==> config.mk <==
export PLATFORM = ihp-sg13g2
export DESIGN_NAME = alu_mc
export DESIGN_NICKNAME = d
export VERILOG_FILES = /design/src/rtl/alu_mc_pkg.sv /design/src/rtl/alu_mc_comb.sv /design/src/rtl/alu_mc.sv
export SDC_FILE = /design/constraint.sdc
export NUM_CORES = 1
export LEC_CHECK = 0
export ABC_CLOCK_PERIOD_IN_PS = 3600
export BUFFER_PORTS_ARGS = -buffer_cell sg13g2_buf_2
export CAP_MARGIN = 20
export CORE_AREA = 18 18 325 328
export CTS_CLUSTER_DIAMETER = 60
export DETAILED_ROUTE_END_ITERATION = 10
export DIE_AREA = 0 0 343 346
export PLACE_DENSITY_LB_ADDON = 0.2
export SLEW_MARGIN = 20
export SYNTH_ARGS = -nofsm -noshare
export SYNTH_HDL_FRONTEND = slang
export SYNTH_HIERARCHICAL = 1
export SYNTH_SLANG_ARGS = --single-unit
==> constraint.sdc <==
create_clock -name clk -period 3.6 [get_ports clk]
set_input_delay 0.36 -clock clk [delete_from_list [all_inputs] [get_ports clk]]
set_output_delay 0.36 -clock clk [all_outputs]
set_load 0.03 [all_outputs]
==> src/rtl/alu_mc_pkg.sv <==
// rtl/alu_mc_pkg.sv - op codes and FSM state encoding for the multi-cycle ALU
package alu_mc_pkg;

    localparam logic [3:0] OP_ADD  = 4'b0000;
    localparam logic [3:0] OP_SUB  = 4'b0001;
    localparam logic [3:0] OP_AND  = 4'b0010;
    localparam logic [3:0] OP_OR   = 4'b0011;
    localparam logic [3:0] OP_SRL  = 4'b0100;
    localparam logic [3:0] OP_SRA  = 4'b0101;
    localparam logic [3:0] OP_SLL  = 4'b0110;
    localparam logic [3:0] OP_XOR  = 4'b0111;
    localparam logic [3:0] OP_MULU = 4'b1000;
    localparam logic [3:0] OP_DIVU = 4'b1001;

    typedef enum logic [1:0] {
        S_IDLE = 2'd0,
        S_MUL  = 2'd1,
        S_DIV  = 2'd2,
        S_DONE = 2'd3
    } state_t;

endpackage

==> src/rtl/alu_mc_comb.sv <==
// rtl/alu_mc_comb.sv - combinational datapath for the single-cycle ALU ops
// Optional ALU_MC_OVF_EN adds the signed-overflow flag for ADD/SUB.
module alu_mc_comb
    import alu_mc_pkg::*;
#(
    parameter int WIDTH = 32
) (
    input  logic [3:0]       op_i,
    input  logic [WIDTH-1:0] a_i,
    input  logic [WIDTH-1:0] b_i,
`ifdef ALU_MC_OVF_EN
    output logic             ovf_o,
`endif
    output logic [WIDTH-1:0] res_o
);

    localparam int SHW = $clog2(WIDTH);

    logic [WIDTH-1:0] sum;
    logic [WIDTH-1:0] diff;
    logic [SHW-1:0]   sh;

    assign sum  = a_i + b_i;
    assign diff = a_i - b_i;
    assign sh   = b_i[SHW-1:0];

    always_comb begin
        res_o = '0;
        case (op_i)
            OP_ADD:  res_o = sum;
            OP_SUB:  res_o = diff;
            OP_AND:  res_o = a_i & b_i;
            OP_OR:   res_o = a_i | b_i;
            OP_SRL:  res_o = a_i >> sh;
            OP_SRA:  res_o = $signed(a_i) >>> sh;
            OP_SLL:  res_o = a_i << sh;
            OP_XOR:  res_o = a_i ^ b_i;
            default: res_o = '0;
        endcase
    end

`ifdef ALU_MC_OVF_EN
    // Overflow: operands agree in sign (ADD) or differ (SUB) and the result sign flips.
    always_comb begin
        ovf_o = 1'b0;
        if (op_i == OP_ADD) begin
            ovf_o = (a_i[WIDTH-1] == b_i[WIDTH-1]) && (sum[WIDTH-1] != a_i[WIDTH-1]);
        end else if (op_i == OP_SUB) begin
            ovf_o = (a_i[WIDTH-1] != b_i[WIDTH-1]) && (diff[WIDTH-1] != a_i[WIDTH-1]);
        end
    end
`endif

endmodule

==> src/rtl/alu_mc.sv <==
// rtl/alu_mc.sv - multi-cycle ALU with iterative unsigned mul/div and valid/ready handshakes
// Optional ALU_MC_OVF_EN adds the registered ovf output.
module alu_mc
    import alu_mc_pkg::*;
#(
    parameter int WIDTH = 32
) (
    input  logic             clk,
    input  logic             reset,
    input  logic             in_valid,
    output logic             in_ready,
    input  logic [3:0]       op,
    input  logic [WIDTH-1:0] a,
    input  logic [WIDTH-1:0] b,
    output logic             out_valid,
    input  logic             out_ready,
    output logic [WIDTH-1:0] result,
    output logic [WIDTH-1:0] result_hi,
`ifdef ALU_MC_OVF_EN
    output logic             ovf,
`endif
    output logic             busy
);

    localparam int             SHW      = $clog2(WIDTH);
    localparam logic [SHW-1:0] CNT_LAST = SHW'(WIDTH - 1);

    state_t           state_q, state_d;
    logic [WIDTH-1:0] opnd_q, opnd_d;
    logic [WIDTH-1:0] hi_q, hi_d;
    logic [WIDTH-1:0] lo_q, lo_d;
    logic [SHW-1:0]   cnt_q, cnt_d;
    logic [WIDTH-1:0] result_q, result_d;
    logic [WIDTH-1:0] result_hi_q, result_hi_d;
`ifdef ALU_MC_OVF_EN
    logic             ovf_q, ovf_d;
    logic             comb_ovf;
`endif

    logic [WIDTH-1:0] comb_res;
    logic [WIDTH:0]   mul_sum;
    logic [WIDTH:0]   rem_shift;
    logic [WIDTH:0]   div_diff;
    logic             div_ok;
    logic [WIDTH-1:0] rem_next;
    logic [WIDTH-1:0] quo_next;

    alu_mc_comb #(
        .WIDTH(WIDTH)
    ) u_comb (
        .op_i  (op),
        .a_i   (a),
        .b_i   (b),
`ifdef ALU_MC_OVF_EN
        .ovf_o (comb_ovf),
`endif
        .res_o (comb_res)
    );

    // MUL: {hi,lo} shifts right each step; lo starts as the multiplier and fills with product bits.
    assign mul_sum   = {1'b0, hi_q} + {1'b0, {WIDTH{lo_q[0]}} & opnd_q};

    // DIV: lo starts as the dividend and shifts left, taking quotient bits in at the bottom.
    assign rem_shift = {hi_q, lo_q[WIDTH-1]};
    assign div_diff  = rem_shift - {1'b0, opnd_q};
    assign div_ok    = ~div_diff[WIDTH];
    assign rem_next  = div_ok ? div_diff[WIDTH-1:0] : rem_shift[WIDTH-1:0];
    assign quo_next  = {lo_q[WIDTH-2:0], div_ok};

    always_comb begin
        state_d     = state_q;
        opnd_d      = opnd_q;
        hi_d        = hi_q;
        lo_d        = lo_q;
        cnt_d       = cnt_q;
        result_d    = result_q;
        result_hi_d = result_hi_q;
`ifdef ALU_MC_OVF_EN
        ovf_d       = ovf_q;
`endif
        case (state_q)
            S_IDLE: begin
                if (in_valid) begin
`ifdef ALU_MC_OVF_EN
                    ovf_d = comb_ovf;
`endif
                    if (op == OP_MULU || op == OP_DIVU) begin
                        opnd_d  = (op == OP_MULU) ? a : b;
                        lo_d    = (op == OP_MULU) ? b : a;
                        hi_d    = '0;
                        cnt_d   = '0;
                        state_d = (op == OP_MULU) ? S_MUL : S_DIV;
                    end else begin
                        result_d    = comb_res;
                        result_hi_d = '0;
                        state_d     = S_DONE;
                    end
                end
            end
            S_MUL: begin
                hi_d  = mul_sum[WIDTH:1];
                lo_d  = {mul_sum[0], lo_q[WIDTH-1:1]};
                cnt_d = cnt_q + 1'b1;
                if (cnt_q == CNT_LAST) begin
                    result_d    = {mul_sum[0], lo_q[WIDTH-1:1]};
                    result_hi_d = mul_sum[WIDTH:1];
                    state_d     = S_DONE;
                end
            end
            S_DIV: begin
                hi_d  = rem_next;
                lo_d  = quo_next;
                cnt_d = cnt_q + 1'b1;
                if (cnt_q == CNT_LAST) begin
                    result_d    = quo_next;
                    result_hi_d = rem_next;
                    state_d     = S_DONE;
                end
            end
            S_DONE: begin
                if (out_ready) begin
                    state_d = S_IDLE;
                end
            end
            default: state_d = S_IDLE;
        endcase
    end

    always_ff @(posedge clk or posedge reset) begin
        if (reset) begin
            state_q     <= S_IDLE;
            opnd_q      <= '0;
            hi_q        <= '0;
            lo_q        <= '0;
            cnt_q       <= '0;
            result_q    <= '0;
            result_hi_q <= '0;
`ifdef ALU_MC_OVF_EN
            ovf_q       <= 1'b0;
`endif
        end else begin
            state_q     <= state_d;
            opnd_q      <= opnd_d;
            hi_q        <= hi_d;
            lo_q        <= lo_d;
            cnt_q       <= cnt_d;
            result_q    <= result_d;
            result_hi_q <= result_hi_d;
`ifdef ALU_MC_OVF_EN
            ovf_q       <= ovf_d;
`endif
        end
    end

    assign in_ready  = (state_q == S_IDLE);
    assign out_valid = (state_q == S_DONE);
    assign busy      = (state_q == S_MUL) || (state_q == S_DIV);
    assign result    = result_q;
    assign result_hi = result_hi_q;
`ifdef ALU_MC_OVF_EN
    assign ovf       = ovf_q;
`endif

endmodule

==> ihp-sg13g2_excerpts/config.mk <==
# Some lines of ihp-sg13g2/config.mk
# The design's config.mk overrides what is set with ?=.
export DONT_USE_CELLS += \
sg13g2_lgcp_1 \
sg13g2_sighold \
sg13g2_slgcp_1 \
sg13g2_dfrbp_2
export CORE_MARGIN ?= 17.5
export PLACE_DENSITY ?= 0.65
export MIN_ROUTING_LAYER    ?= Metal2
export MAX_ROUTING_LAYER    ?= Metal5
==> ihp-sg13g2_excerpts/tech.lef <==
# Some lines of ihp-sg13g2/lef/sg13g2_tech.lef
LAYER Metal1
  TYPE ROUTING ;
  DIRECTION HORIZONTAL ;
  PITCH 0.42 ;
  WIDTH 0.16 ;
END Metal1
LAYER Metal2
  TYPE ROUTING ;
  DIRECTION VERTICAL ;
  PITCH 0.48 ;
  WIDTH 0.20 ;
END Metal2
LAYER Metal3
  TYPE ROUTING ;
  DIRECTION HORIZONTAL ;
  PITCH 0.42 ;
  WIDTH 0.20 ;
END Metal3
LAYER Metal4
  TYPE ROUTING ;
  DIRECTION VERTICAL ;
  PITCH 0.48 ;
  WIDTH 0.20 ;
END Metal4
LAYER Metal5
  TYPE ROUTING ;
  DIRECTION HORIZONTAL ;
  PITCH 0.42 ;
  WIDTH 0.20 ;
END Metal5
# Some lines of ihp-sg13g2/lef/sg13g2_stdcell.lef
SITE CoreSite
  CLASS CORE ;
  SIZE 0.48 BY 3.78 ;
END CoreSite
==> ihp-sg13g2_excerpts/setRC.tcl <==
# Some lines of ihp-sg13g2/setRC.tcl
# kohm/um and pF/um, for estimates until the routed wires are extracted.
set_layer_rc -layer Metal2 -resistance 2.53519E-03 -capacitance 1.69121E-04
set_layer_rc -layer Metal3 -resistance 1.54329E-03 -capacitance 1.82832E-04
set_layer_rc -layer Metal4 -resistance 6.31424E-04 -capacitance 1.66454E-04
set_layer_rc -layer Metal5 -resistance 6.84051E-04 -capacitance 8.57431E-05
set_wire_rc -signal -resistance 2.07259E-03 -capacitance 1.73072E-04
set_wire_rc -clock -resistance 2.48603E-03 -capacitance 1.44812E-04
==> ihp-sg13g2_excerpts/cells.lib <==
/* An excerpt, not the whole library; the values are those that the flow read. Cells: for some kinds
   of gate, the type with the most total area after synthesis of run 1. Some cells of the worst
   setup path after layout of run 1 are included. Delay tables are given for some arcs of that path.
   Of an arc's conditions, only those that set its delay on the path are kept. Further tables are
   examples, with their first few index points only. Everything else is left out. */
/* ihp-sg13g2/lib/sg13g2_stdcell_typ_1p20V_25C.lib */
library (sg13g2_stdcell_typ_1p20V_25C) {
  delay_model : table_lookup;
  capacitive_load_unit (1,pf);
  leakage_power_unit : "1pW";
  time_unit : "1ns";
  voltage_unit : "1V";
  nom_temperature : 25;
  nom_voltage : 1.2;
  operating_conditions (sg13g2_stdcell_typ_1p20V_25C) {
    process : 1;
    temperature : 25;
    voltage : 1.2;
  }
  lu_table_template (TIMING_DELAY_7x7ds1) {
    variable_1 : input_net_transition;
    variable_2 : total_output_net_capacitance;
  }
  power_lut_template (passive_POWER_7x1ds1) {
    variable_1 : input_transition_time;
  }
  cell (sg13g2_a21o_1) {
    area : 12.7008;
    pin (X) {
      direction : "output";
      function : "((A1*A2)+B1)";
      timing () {
        related_pin : "A2";
        timing_sense : positive_unate;
        timing_type : combinational;
        when : "!B1";
        cell_fall (TIMING_DELAY_7x7ds1) {
          index_1 ("0.0186, 0.0966, 0.174, 0.3294, 0.6408, 1.263, 2.5074");
          index_2 ("0.001, 0.0234, 0.039, 0.0648, 0.108, 0.18, 0.3");
          values ( \
            "0.100553, 0.165033, 0.201213, 0.259171, 0.355489, 0.515701, 0.782203", \
            "0.131804, 0.196942, 0.23306, 0.291116, 0.387456, 0.548023, 0.814058", \
            "0.153553, 0.220067, 0.256482, 0.31468, 0.411171, 0.57123, 0.837844", \
            "0.18601, 0.25557, 0.292401, 0.350942, 0.447564, 0.607951, 0.87445", \
            "0.229472, 0.306266, 0.343796, 0.40263, 0.499519, 0.660145, 0.926723", \
            "0.282862, 0.371853, 0.412092, 0.472445, 0.56862, 0.728643, 0.996356", \
            "0.351107, 0.459021, 0.503041, 0.567354, 0.664991, 0.826321, 1.09324" \
          );
        }
      }
    }
    pin (A1) {
      direction : "input";
      capacitance : 0.00271758;
    }
    pin (A2) {
      direction : "input";
      capacitance : 0.00280734;
    }
    pin (B1) {
      direction : "input";
      capacitance : 0.00263163;
    }
  }
  cell (sg13g2_dfrbpq_1) {
    area : 48.9888;
    cell_leakage_power : 510.516;
    pin (Q) {
      direction : "output";
      function : "IQ";
    }
    pin (CLK) {
      direction : "input";
      capacitance : 0.00276968;
      internal_power () {
        rise_power (passive_POWER_7x1ds1) {
          index_1 ("0.0186, 0.0966");
          values ( \
            "0.0110468, 0.0106605" \
          );
        }
      }
    }
    pin (D) {
      direction : "input";
      capacitance : 0.00141962;
    }
    pin (RESET_B) {
      direction : "input";
      capacitance : 0.00508666;
    }
    ff (IQ,IQN) {
      clear : "RESET_B'";
      clocked_on : "CLK";
      next_state : "D";
    }
  }
  cell (sg13g2_mux2_1) {
    area : 18.144;
    cell_leakage_power : 246.339;
    pin (X) {
      direction : "output";
      function : "(!S*A0)+(S*A1)";
    }
    pin (A0) {
      direction : "input";
      capacitance : 0.00278055;
    }
    pin (A1) {
      direction : "input";
      capacitance : 0.00288461;
    }
    pin (S) {
      direction : "input";
      capacitance : 0.00505031;
    }
  }
  cell (sg13g2_o21ai_1) {
    area : 9.072;
    cell_leakage_power : 126.64;
    pin (Y) {
      direction : "output";
      function : "!((A1+A2)*B1)";
    }
    pin (A1) {
      direction : "input";
      capacitance : 0.00337155;
    }
    pin (A2) {
      direction : "input";
      capacitance : 0.0033406;
    }
    pin (B1) {
      direction : "input";
      capacitance : 0.00320963;
    }
  }
  cell (sg13g2_xnor2_1) {
    area : 14.5152;
    pin (Y) {
      direction : "output";
      function : "!(A^B)";
      timing () {
        related_pin : "B";
        timing_sense : non_unate;
        timing_type : combinational;
        cell_rise (TIMING_DELAY_7x7ds1) {
          index_1 ("0.0186, 0.0966, 0.174, 0.3294, 0.6408, 1.263, 2.5074");
          index_2 ("0.001, 0.0234, 0.039, 0.0648, 0.108, 0.18, 0.3");
          values ( \
            "0.04714, 0.18021, 0.270233, 0.418857, 0.667403, 1.08137, 1.77114", \
            "0.0754391, 0.216223, 0.306536, 0.455278, 0.70431, 1.11826, 1.80917", \
            "0.0931871, 0.250497, 0.341779, 0.490536, 0.739384, 1.15429, 1.84316", \
            "0.117208, 0.310498, 0.410206, 0.56315, 0.812356, 1.22616, 1.91621", \
            "0.149833, 0.402467, 0.524303, 0.697577, 0.959387, 1.37655, 2.06584", \
            "0.191337, 0.52849, 0.685582, 0.903255, 1.20989, 1.66133, 2.36013", \
            "0.243792, 0.692733, 0.905899, 1.19166, 1.58563, 2.13011, 2.91259" \
          );
        }
      }
    }
    pin (A) {
      direction : "input";
      capacitance : 0.00562179;
    }
    pin (B) {
      direction : "input";
      capacitance : 0.00508831;
    }
  }
}
# [Yosys cells after proc, flatten, opt, wreduce, memory -nomap -nowiden]
# Index checks and enable logic that the tools add are counted.
[word_totals] reg_bits=167 latch_bits=0 ramBits=0 mem_bits_ro=0 inputBits=72 output_inout_bits=67 elab_cells=81 mem_count=0
[op_classes] add_sub_neg=5 mul=0 n_div=0 magnitude_cmp=0 n_eq_ne=20 n_shift=3 mux=29 bitwise=5 n_reduce_logical=12
[op_table] cell="2-to-1 mux 32 bit" n=15
[op_table] cell="one-hot mux 32 bit (3 select lines)" n=4
[op_table] cell="one-hot mux 32 bit (8 select lines)" n=1
[op_table] cell="bitwise AND 32 bit" n=2
[op_table] cell="adder 32 x 32 -> 33 bit" n=1
[op_table] cell="subtractor 33 x 32 -> 33 bit" n=1
[op_table] cell="adder 32 bit" n=1
[op_table] cell="OR 32 bit" n=1
[op_table] cell="<< shifter 32 x 5 -> 32 bit" n=1
[op_table] cell="right shift 32 x 5 -> 32 bit" n=1
[op_table] cell=">>> shifter 32 x 5 -> 32 bit" n=1
[op_table] cell="subtractor 32 bit" n=1
[op_table] cell="bitwise XOR 32 bit" n=1
[op_table] cell="== test 4 x 3 -> 1 bit (second input constant)" n=4
[op_table] cell="AND reduction 3 bit" n=4
[op_table] cell="2-to-1 mux 2 bit" n=5
[op_table] cell="2-to-1 mux 5 bit" n=2
[op_table] cell="one-hot mux 5 bit (2 select lines)" n=1
[op_table] cell="== test 4 x 2 -> 1 bit (second input constant)" n=2
[op_table] cell="== test 4 bit (second input constant)" n=2
[op_table] cell="inequality test 2 bit (second input constant)" n=4
[op_table] cell="inequality test 2 x 1 -> 1 bit (second input constant)" n=3
[op_table] cell="one-hot mux 2 bit (3 select lines)" n=1
[op_table] cell="adder 5 x 1 -> 5 bit (second input constant)" n=1
[op_table] cell="other kinds (12)" n=14

# [Depth between registers and ports, before layout]
# Gate-level depths: netlist of run 1.
[depth] ltp_word=5 ltp_mapped=31 ltp_nobuf=26

# [Hierarchy]
# Netlist of run 1, hierarchy kept.
[modules_own_cells] mod="alu_mc" n_inst=1 cells_each=1882 area_each_um2=24854.7 seq_area_each_um2=8181.1
[modules_own_cells] mod="alu_mc_comb" n_inst=1 cells_each=1343 area_each_um2=13513.0 seq_area_each_um2=0.0

# [Least setup slack after synthesis of run 1]
# Ideal clock, no wire load.
[synth_path] path_type="input -> register" startpoint="in b[3]" endpoint="reg result_q[27], in the netlist result[27]" setup_ns=0.119 arrival_ns=3.266 t_required_ns=3.481 slack_ns=0.215 stages=29 path_buffers=4 cell_sequence="buf_8 -> nor3_2 -> buf_4 -> nand3_1 -> buf_4 -> o21ai_1 -> xor2_1 -> xnor2_1 -> or3_1 -> nor3_1 -> nand3b_1 -> nand3_1 -> a21oi_1 -> o21ai_1 -> buf_2 -> a21oi_2 -> o21ai_1 -> a22oi_1 -> o21ai_1 -> a22oi_1 -> o21ai_1 -> a21oi_1 -> o21ai_1 -> a22oi_1 -> xnor2_1 -> a21o_1 -> nand2_1 -> a21oi_1 -> a21o_1"
[synth_between] elab_chain_cells=5 word_cells_on_any_way=9 cone_classes="add/sub: 2; shift: 3; mux: 4"
[synth_rtl] element="start, declared" line="alu_mc.sv:14" source="input logic [WIDTH-1:0] b,"
[synth_rtl] element="subtractor 32 bit (tied with other cells)" line="alu_mc_comb.sv:24" source="assign diff = a_i - b_i;"
[synth_rtl] element="one-hot mux 32 bit (8 select lines) (*)" line="alu_mc_comb.sv:29" source="case (op_i)"
[synth_rtl] element="named net comb_res[27]" line="alu_mc.sv:40" source="logic [WIDTH-1:0] comb_res;"
[synth_rtl] element="2-to-1 mux 32 bit (*)" line="alu_mc.sv:87" source="if (op == OP_MULU || op == OP_DIVU) begin"
[synth_rtl] element="2-to-1 mux 32 bit (*)" line="alu_mc.sv:83" source="if (in_valid) begin"
[synth_rtl] element="one-hot mux 32 bit (3 select lines) (*)" line="alu_mc.sv:81" source="case (state_q)"
[synth_rtl] element="end signal, assigned" line="alu_mc.sv:147" source="result_q <= result_d;"
[synth_rtl] element="end, declared" line="alu_mc.sv:33" source="logic [WIDTH-1:0] result_q, result_d;"
# The timed path passes the listed nets; every way through them passes the cells marked *. The select of a mux whose other input is x is not followed.
# A chain may end at the register's enable or synchronous reset.

# [Final worst setup path of run 1]
[layout_path] startpoint="in b[0]" endpoint="reg result_q[27], in the netlist result[27]"
# The elaborated chain is that of the path after synthesis.

# [Use of the excerpt's cells after synthesis of run 1]
[synth_cell_usage] lib_cell="dfrbpq_1" n=167 area_um2=8181.1
[synth_cell_usage] lib_cell="o21ai_1" n=337 area_um2=3057.3
[synth_cell_usage] lib_cell="mux2_1" n=168 area_um2=3048.2
[synth_cell_usage] lib_cell="xnor2_1" n=158 area_um2=2293.4
[synth_cell_usage] lib_cell="a21o_1" n=85 area_um2=1079.6
[synth_cell_usage] lib_cell="other types (35)" n=2310 area_um2=20708.1
[synth_cell_usage] lib_cell="total" n=3225 area_um2=38367.7

# [Cell delays on the worst setup path of the routed design of run 1]
# With extracted wires. A load is pins plus wire; the timer also models wire resistance, so a delay can differ from the table's value at that load.
[layout_path_start] path_type="input -> register" port_arrival_ns=0.3600
[layout_path_arcs] lib_cell="buf_8" arc="A->X" edges="fall->fall" input_wire_delay_ns=0.0001 input_transition_ns=0.0003 output_load_pF=0.0312 arc_delay_ns=0.0647
[layout_path_arcs] lib_cell="nor3_2" arc="A->Y" edges="fall->rise" input_wire_delay_ns=0.0001 input_transition_ns=0.0258 output_load_pF=0.0128 arc_delay_ns=0.1249
[layout_path_arcs] lib_cell="buf_2" arc="A->X" edges="rise->rise" input_wire_delay_ns=0.0001 input_transition_ns=0.1121 output_load_pF=0.0223 arc_delay_ns=0.1314
[layout_path_arcs] lib_cell="nand3_1" arc="B->Y" edges="rise->fall" input_wire_delay_ns=0.0003 input_transition_ns=0.0574 output_load_pF=0.0126 arc_delay_ns=0.1387
[layout_path_arcs] lib_cell="buf_1" arc="A->X" edges="fall->fall" input_wire_delay_ns=0.0001 input_transition_ns=0.1280 output_load_pF=0.0092 arc_delay_ns=0.1143
[layout_path_arcs] lib_cell="nand2_2" arc="B->Y" edges="fall->rise" input_wire_delay_ns=0.0001 input_transition_ns=0.0399 output_load_pF=0.0111 arc_delay_ns=0.0469
[layout_path_arcs] lib_cell="xnor2_1" arc="A->Y" edges="rise->rise" input_wire_delay_ns=0.0001 input_transition_ns=0.0384 output_load_pF=0.0112 arc_delay_ns=0.1218
[layout_path_arcs] lib_cell="xnor2_1" arc="B->Y" edges="rise->rise" input_wire_delay_ns=0.0001 input_transition_ns=0.1225 output_load_pF=0.0092 arc_delay_ns=0.1350
[layout_path_arcs] lib_cell="o21ai_1" arc="B1->Y" edges="rise->fall" input_wire_delay_ns=0.0000 input_transition_ns=0.1145 output_load_pF=0.0090 arc_delay_ns=0.0964
[layout_path_arcs] lib_cell="or3_1" arc="A->X" edges="fall->fall" input_wire_delay_ns=0.0001 input_transition_ns=0.0765 output_load_pF=0.0126 arc_delay_ns=0.1919
[layout_path_arcs] lib_cell="nor3_2" arc="A->Y" edges="fall->rise" input_wire_delay_ns=0.0002 input_transition_ns=0.0625 output_load_pF=0.0044 arc_delay_ns=0.0990
[layout_path_arcs] lib_cell="nand3b_1" arc="B->Y" edges="rise->fall" input_wire_delay_ns=0.0000 input_transition_ns=0.0679 output_load_pF=0.0158 arc_delay_ns=0.1652
[layout_path_arcs] lib_cell="[7 not listed]"
[layout_path_arcs] lib_cell="o21ai_1" arc="A2->Y" edges="fall->rise" input_wire_delay_ns=0.0002 input_transition_ns=0.1389 output_load_pF=0.0046 arc_delay_ns=0.1266
[layout_path_arcs] lib_cell="a22oi_1" arc="B2->Y" edges="rise->fall" input_wire_delay_ns=0.0000 input_transition_ns=0.0966 output_load_pF=0.0143 arc_delay_ns=0.1254
[layout_path_arcs] lib_cell="buf_1" arc="A->X" edges="fall->fall" input_wire_delay_ns=0.0002 input_transition_ns=0.1114 output_load_pF=0.0082 arc_delay_ns=0.1074
[layout_path_arcs] lib_cell="nor3_2" arc="C->Y" edges="fall->rise" input_wire_delay_ns=0.0001 input_transition_ns=0.0366 output_load_pF=0.0097 arc_delay_ns=0.0912
[layout_path_arcs] lib_cell="a21oi_2" arc="B1->Y" edges="rise->fall" input_wire_delay_ns=0.0002 input_transition_ns=0.0992 output_load_pF=0.0082 arc_delay_ns=0.0526
[layout_path_arcs] lib_cell="o21ai_1" arc="A1->Y" edges="fall->rise" input_wire_delay_ns=0.0001 input_transition_ns=0.0702 output_load_pF=0.0036 arc_delay_ns=0.1042
[layout_path_arcs] lib_cell="a22oi_1" arc="A2->Y" edges="rise->fall" input_wire_delay_ns=0.0000 input_transition_ns=0.0772 output_load_pF=0.0066 arc_delay_ns=0.0963
[layout_path_arcs] lib_cell="xnor2_1" arc="B->Y" edges="fall->fall" input_wire_delay_ns=0.0001 input_transition_ns=0.0888 output_load_pF=0.0121 arc_delay_ns=0.1470
[layout_path_arcs] lib_cell="a21o_1" arc="A2->X" edges="fall->fall" input_wire_delay_ns=0.0002 input_transition_ns=0.0899 output_load_pF=0.0083 arc_delay_ns=0.1502
[layout_path_arcs] lib_cell="nand2_2" arc="A->Y" edges="fall->rise" input_wire_delay_ns=0.0001 input_transition_ns=0.0422 output_load_pF=0.0074 arc_delay_ns=0.0363
[layout_path_arcs] lib_cell="a21oi_2" arc="A2->Y" edges="rise->fall" input_wire_delay_ns=0.0000 input_transition_ns=0.0444 output_load_pF=0.0038 arc_delay_ns=0.0561
[layout_path_arcs] lib_cell="a21o_1" arc="B1->X" edges="fall->fall" input_wire_delay_ns=0.0000 input_transition_ns=0.0593 output_load_pF=0.0018 arc_delay_ns=0.1095
[layout_capture] arrival_ns=3.7519 t_required_ns=3.7785 slack_ns=0.0267

==> flow_metrics.py, run 1 <==
metrics = {
    "status": {
        "run_status": "finished with violations",
        "violated_checks": "max-fanout violations",
    },
    "drt": {
        "via_per_inst": 6.99,
        "num_vias": 25200,
        "average_wire_per_standard_cell_um": 31.7,
        "drtAntennaViolNets": 0,
        "firstDrtPassIters": 6,
        "routed_wirelength_um": 114000,
        "drtIter0Drc": 2077,
        "route.detailed.drc": 0,
    },
    "clock_network": {
        "clockRootBuffer": "sg13g2_buf_16",
        "insertion_delay_ns": 0.29,
        "cts_sinks": 167,
        "holdBufCountCts": 0,
        "clock_tree_from_tritoncts": "done",
        "clkTransAtPathRegs_ns": 0.02,
        "tritoncts.num_buffers": 49,
        "cts-root-to-sink-buffers": 3,
        "htree_num_levels": 5,
    },
    "global_route": {
        "grt_usage": 0.121,
        "grt_antenna_before_repair": 0,
        "grt_start_max_net_pins": 17,
        "first_global_vias": 23900,
        "grt_pass1_wl_um": 171000,
        "grt_ovf": 0,
    },
    "sta": {
        "final.min_clock_period_ns": 3.57,
        "setup-violations-final": 0,
        "final.setup_skew_ns": 0.00560,
        "slew_viol_final": 0,
        "layout_worst_path_cycle_share": 0.993,
        "setup_repair_after_global_routing_missed_its_margin": "true",
        "tightestPinTransition_ns": 0.496,
        "max_clock_freq_mhz": 280,
        "report.final.hold_viol_count": 0,
        "maxSlewHeadroom": 0.802,
        "number_of_max_fanout_violations_in_the_final_report": 1,
    },
    "synth": {
        "synthesis.area_um2": 38400,
        "synth.avg_cell_area_um2": 11.9,
        "ys.warnings.count": 4,
        "synth.yosys.seq_area_share": 0.213,
        "synth.top_cells.by_area": "sg13g2_dfrbpq_1 (21%), sg13g2_o21ai_1 (8.0%), sg13g2_mux2_1 (7.9%)",
        "netlist_top_cells_count": "sg13g2_o21ai_1 (337), sg13g2_nor2_1 (331), sg13g2_a21oi_1 (304)",
        "ys_dominant_reg_cell": "sg13g2_dfrbpq_1",
        "yosys.area.top_type": "sg13g2_dfrbpq_1",
        "synth_top_area_frac": 0.213,
        "yosys.cell_count.top_type": "sg13g2_o21ai_1",
        "syn_nets": 3297,
        "number_of_library_cell_types_mapped_by_synthesis": 40,
        "synthesis.instances": 3225,
        "postSynthRegisterBits": 167,
    },
    "placement": {
        "gpl.final_weighted_congestion": 0.560,
        "io_buffers": 138,
        "detailedPlacementHpwl_um": 95900,
        "placed_cells_incl_taps": 3520,
        "dpl_cell_area_um2": 40200,
    },
    "cells_and_area": {
        "area_growth_syn_to_layout_pct": 12.0,
        "n_antenna_cell": 0,
        "n_fill_cell": 5961,
        "share_of_layout_cells_above_drive_strength_1": 0.0724,
        "final_net_count": 3670,
        "finish.utilization": 0.458,
        "fin_area_um2": 43000,
        "final_cell_count_no_fill": 3603,
    },
    "worst_setup_path": {
        "timing.critical_path.to_type": "flip-flop",
        "cp_top_family": "compound AO/OA/AOI/OAI gates",
        "worst_ep_required_time_ns": 3.78,
        "cp_slowest_stage_delay_ns": 0.19,
        "critPathMaxFanout": 5,
        "start_kind": "input port",
        "crit_path_frequent_cell": "sg13g2_o21ai_1",
        "worstPathArrival_ns": 3.75,
        "criticalPathCategory": "in2reg",
        "critical_path.slowest_cell": "sg13g2_or3_1",
        "critical_path_buf_inv_count": 5,
    },
    "floorplanning": {
        "fp-row-count": 81,
        "core_region_area_um2": 93900,
        "die_h_um": 346,
        "die_area_um2": 119000,
        "tapcell.inserted": 0,
        "floorplan.initialDensity": 0.409,
        "die_width_um": 343,
        "io-pin-count": 139,
    },
    "power_and_ir_drop": {
        "power_leakage_nw": 3380,
        "net_load_switching_power_mw": 5.94,
        "clockPowerShare": 0.187,
        "largest_voltage_drop_on_the_vdd_net_mv": 7.89,
        "internal_power_mw": 8.60,
        "pwr_density_nw_per_um2": 338,
        "seqPwrFrac": 0.296,
        "power.combinational.fraction": 0.517,
        "switching_share": 0.408,
    },
    "job": {
        "maxCapViolations": 0,
    },
    "min_path": {
        "timing.hold.worst.class": "reg2reg",
    },
}
-- cell families after synthesis --
family,count (synthesis),synth area share
muxes,170,0.0814
and+or+nand+nor,1205,0.267
AOI/OAI and AO/OA,968,0.254
DFF,167,0.213
xor gates and xnor gates,198,0.0749
buffers and inverters,517,0.109
-- layout make-up --
cell class              count  area, µm²  area share
clock buffers              49       2220      0.0517
clock inverters             7       38.1    0.000886
inverters                 142        775      0.0180
multi-input cells        2541      26200       0.608
flip-flops and latches    167       8180       0.190
repair buffers            697       5620       0.131
-- worst paths after layout --
kind                         endpoint  startpoint  depth (start not counted)  slack (ns)
setup / recovery           result[27]        b[0]                         31        0.03
hold / removal               cnt_q[2]    cnt_q[2]                          1        0.29
setup reg to reg             hi_q[17]    hi_q[10]                         14        0.48
hold reg to reg              cnt_q[2]    cnt_q[2]                          1        0.29
max in group asynchronous  result[11]       reset                          7        2.13
min in group asynchronous    cnt_q[0]       reset                          2        0.38
-- routing by layer --
layer,GRT usage,wire length [µm],vias to the layer above
Metal1,-,-,12000
Metal2,0.294,54000,11700
Metal3,0.190,49500,1388
Metal4,0.0121,10400,50
Metal5,0,338,-
-- flip-flops by register name, summed over array words and instances (netlist names) --
register	flops
opnd_q	32
hi_q	32
lo_q	32
result_hi	32
cnt_q	5
result	32
state_q	2
-- cells in the final DEF, fill, tap and decap left out, types with 4 or more instances in the layout --
cell	n
sg13g2_o21ai_1	337
sg13g2_or3_1	15
sg13g2_nand3b_1	14
sg13g2_a221oi_1	56
sg13g2_buf_16	51
sg13g2_nor4_2	4
sg13g2_xor2_1	40
sg13g2_a21o_1	85
sg13g2_or4_1	14
sg13g2_nand4_1	41
sg13g2_nor2_2	5
sg13g2_a21oi_1	296
sg13g2_and3_1	15
sg13g2_nand2_2	5
sg13g2_nor2b_1	76
sg13g2_and2_1	60
sg13g2_dfrbpq_1	167
sg13g2_nand2b_1	77
sg13g2_and4_1	10
sg13g2_mux2_1	168
sg13g2_a22oi_1	182
sg13g2_nand2_1	298
sg13g2_or2_1	32
sg13g2_inv_1	148
sg13g2_buf_8	12
sg13g2_xnor2_1	158
sg13g2_buf_1	529
sg13g2_a21oi_2	11
sg13g2_nand3_1	113
sg13g2_nor3_1	64
sg13g2_nor4_1	17
sg13g2_nor3_2	12
sg13g2_buf_2	153
sg13g2_nor2_1	328
-- per-stage QoR --
step	setup slack, ns	power, mW	hold WS, ns	setup TNS (ns)
2_1_floorplan	0.192	9.88	0.270	0
6_report	0.0267	14.5	0.295	0
3_5_place_dp	-0.352	11.7	0.290	-1.43
4_1_cts	0.00834	14.5	0.273	0
5_1_grt	-0.205	15.5	0.279	-0.570
3_3_place_gp	-0.324	11.6	0.285	-1.26
-- repair_timing --
| action | 4_1_cts | 5_1_grt |
|---|---|---|
| endpoints found under the setup margin | 1 | 6 |
| gates cloned | 0 | 0 |
| resized for setup | 0 | 38 |
| setup buffers | 2 | 25 |
| hold endpoints to repair | 0 | 0 |
| pin swaps | 1 | 52 |
-- power by group through the flow --
stage	Combinational (mW)	Sequential, mW	Clock (mW)
after global placement	7.25	4.30	0
after floorplan	5.59	4.29	0
after CTS	7.40	4.31	2.74
after detailed placement	7.39	4.32	0
after global routing	8.28	4.40	2.82
final	7.52	4.31	2.72
No activity file was read; power rests on OpenSTA's default activity.
==> run 2: changes to the inputs <==
--- a/config.mk
+++ b/config.mk
@@ -5,13 +5,14 @@
 export SDC_FILE = /design/constraint.sdc
 export NUM_CORES = 1
 export LEC_CHECK = 0
+export ABC_AREA = 1
 export ABC_CLOCK_PERIOD_IN_PS = 3600
 export BUFFER_PORTS_ARGS = -buffer_cell sg13g2_buf_2
 export CAP_MARGIN = 20
-export CORE_AREA = 18 18 325 328
+export CORE_AREA = 18 18 299 302
 export CTS_CLUSTER_DIAMETER = 60
 export DETAILED_ROUTE_END_ITERATION = 10
-export DIE_AREA = 0 0 343 346
+export DIE_AREA = 0 0 317 320
 export PLACE_DENSITY_LB_ADDON = 0.2
 export SLEW_MARGIN = 20
 export SYNTH_ARGS = -nofsm -noshare
==> flow_metrics.py, run 2 <==
metrics = {
    "status": {
        "run_status": "finished with violations",
        "violated_checks": "max-fanout violations",
    },
    "drt": {
        "routed_wirelength_um": 93000,
        "drtAntennaViolNets": 0,
        "drt-metal2-wl_um": 43700,
        "wl_metal3_um": 42100,
        "average_wire_per_standard_cell_um": 28.3,
        "firstDrtPassIters": 7,
        "drtIter0Drc": 1576,
        "via_per_inst": 6.42,
        "route.detailed.drc": 0,
        "route.metal4.wl_um": 7200,
        "num_vias": 21100,
    },
    "worst_setup_path": {
        "timing.critical_path.to_type": "flip-flop",
        "critical_path_buf_inv_count": 18,
        "critical_path.slowest_cell": "sg13g2_nand4_1",
        "cp_top_family": "simple AND/OR/NAND/NOR gates",
        "worstPathArrival_ns": 3.69,
        "crit_path_frequent_cell": "sg13g2_buf_1",
        "cp_slowest_stage_delay_ns": 0.20,
        "critPathMaxFanout": 6,
        "criticalPathCategory": "in2reg",
        "start_kind": "input port",
        "worst_ep_required_time_ns": 3.76,
    },
    "sta": {
        "number_of_max_fanout_violations_in_the_final_report": 1,
        "maxSlewHeadroom": 0.826,
        "final.min_clock_period_ns": 3.53,
        "setup_repair_after_global_routing_missed_its_margin": "true",
        "max_clock_freq_mhz": 283,
        "tightestPinTransition_ns": 0.436,
        "final.setup_skew_ns": 0.00912,
        "hold-worst-slack_ns": 0.275,
        "report.final.hold_viol_count": 0,
        "slew_viol_final": 0,
        "layout_worst_path_cycle_share": 0.980,
        "setup-violations-final": 0,
    },
    "placement": {
        "dpl_cell_area_um2": 33800,
        "gpl.final_weighted_congestion": 0.566,
        "placed_cells_incl_taps": 3165,
        "detailedPlacementHpwl_um": 78000,
        "io_buffers": 138,
    },
    "cells_and_area": {
        "n_antenna_cell": 0,
        "area_growth_syn_to_layout_pct": 14.4,
        "fin_area_um2": 36700,
        "share_of_layout_cells_above_drive_strength_1": 0.118,
        "final_cell_count_no_fill": 3285,
        "final_net_count": 3352,
        "final_common_cell": "sg13g2_nand2_1",
        "final_cell_mix": "sg13g2_nand2_1 (500), sg13g2_a21oi_1 (361), sg13g2_inv_1 (352)",
    },
    "floorplanning": {
        "tapcell.inserted": 0,
        "fp-row-count": 74,
        "floorplan.initialDensity": 0.409,
        "io-pin-count": 139,
        "core_region_area_um2": 78400,
        "die_h_um": 320,
        "die_width_um": 317,
        "die_area_um2": 101000,
    },
    "synth": {
        "syn_nets": 2960,
        "synth.top_cells.by_area": "sg13g2_dfrbpq_1 (26%), sg13g2_nand2_1 (12%), sg13g2_a21oi_1 (10%)",
        "yosys.area.top_type": "sg13g2_dfrbpq_1",
        "postSynthRegisterBits": 167,
        "number_of_library_cell_types_mapped_by_synthesis": 38,
        "synthesis.instances": 2888,
        "netlist_top_cells_count": "sg13g2_nand2_1 (509), sg13g2_a21oi_1 (365), sg13g2_inv_1 (347)",
        "synth.yosys.seq_area_share": 0.255,
        "synth_top_area_frac": 0.255,
        "synth.avg_cell_area_um2": 11.1,
        "yosys.cell_count.top_type": "sg13g2_nand2_1",
        "synthesis.area_um2": 32100,
        "ys_dominant_reg_cell": "sg13g2_dfrbpq_1",
        "ys.warnings.count": 4,
    },
    "min_path": {
        "timing.hold.worst.class": "in2reg",
    },
    "power_and_ir_drop": {
        "pwr_density_nw_per_um2": 374,
        "largest_voltage_drop_on_the_vdd_net_mv": 9.43,
        "power_leakage_nw": 2760,
    },
    "clock_network": {
        "clkTransAtPathRegs_ns": 0.02,
        "cts-root-to-sink-buffers": 3,
        "htree_num_levels": 5,
        "holdBufCountCts": 0,
        "cts_sinks": 167,
        "clockRootBuffer": "sg13g2_buf_16",
        "insertion_delay_ns": 0.30,
        "clock_tree_from_tritoncts": "done",
        "tritoncts.num_buffers": 49,
    },
    "global_route": {
        "first_global_vias": 20000,
        "grt_ovf": 0,
        "grt_usage": 0.115,
        "grt_antenna_before_repair": 0,
        "grt_start_max_net_pins": 17,
        "grt_pass1_wl_um": 137000,
    },
    "job": {
        "maxCapViolations": 0,
    },
}
-- run 2: final timing paths --
check                         startpoint            end  slack [ns]  depth (start not counted)
setup / recovery                   op[2]     result[14]        0.07                         41
hold / removal                     a[31]     opnd_q[31]        0.28                          3
min in group asynchronous          reset   result_hi[6]        0.31                          2
hold reg to reg            result_hi[23]  result_hi[23]        0.29                          2
max in group asynchronous          reset     result[22]        2.13                          6
setup reg to reg                 hi_q[0]   result_hi[4]        0.22                         43
-- run 2: area by class of cell --
cell class              count  area, µm²
clock buffers              49       2220
repair buffers            502       4030
inverters                 373       2120
clock inverters             7       38.1
multi-input cells        2187      20100
flip-flops and latches    167       8190
fillers                  5096      41700
-- run 2: metrics by stage --
step	TNS, ns	util	power [mW]	setup slack, ns
global route	-0.416	0.468	14.6	-0.123
global placement	0	0.431	10.6	0.0232
CTS	0	0.461	13.6	0.0120
detailed placement	-0.374	0.431	10.8	-0.152
floorplan	0	-	9.30	0.192
finish	0	0.468	13.7	0.0703
-- run 2: power breakdown --
part	internal (mW)	switching (mW)
sequential	3.83	0.479
clock	1.98	0.750
combinational	2.41	4.27
total	8.22	5.50
-- run 2: kinds of logic after synthesis --
family / synth area share
flip-flops: 0.255
AND/OR/NAND/NOR: 0.343
AO/OA/AOI/OAI: 0.233
XOR/XNOR: 0.0276
buffers and inverters: 0.120
multiplexers: 0.0209
-- run 2: worst reg2reg max path, delay by kind of cell (launching register included) --
kind / cells / stage delay (ns)
simple gates: 38 / 2.71
flops: 1 / 0.19
buf+inv: 4 / 0.29
compound gates: 1 / 0.08
-- run 2: metal layers --
metal | part of all wire | track usage | up-vias
Metal2 | 0.47 | 0.272 | 9634
Metal4 | 0.077 | 0.0101 | 19
Metal1 | - | - | 10500
Metal5 | 0.0013 | 0 | -
Metal3 | 0.45 | 0.189 | 956
-- run 2: timing repair --
action                                  CTS  global route
endpoints found under the setup margin    7            71
setup buffers                             2            63
resized for setup                         0            29
pin swaps                                 1            23
endpoints found under the hold margin     0             0
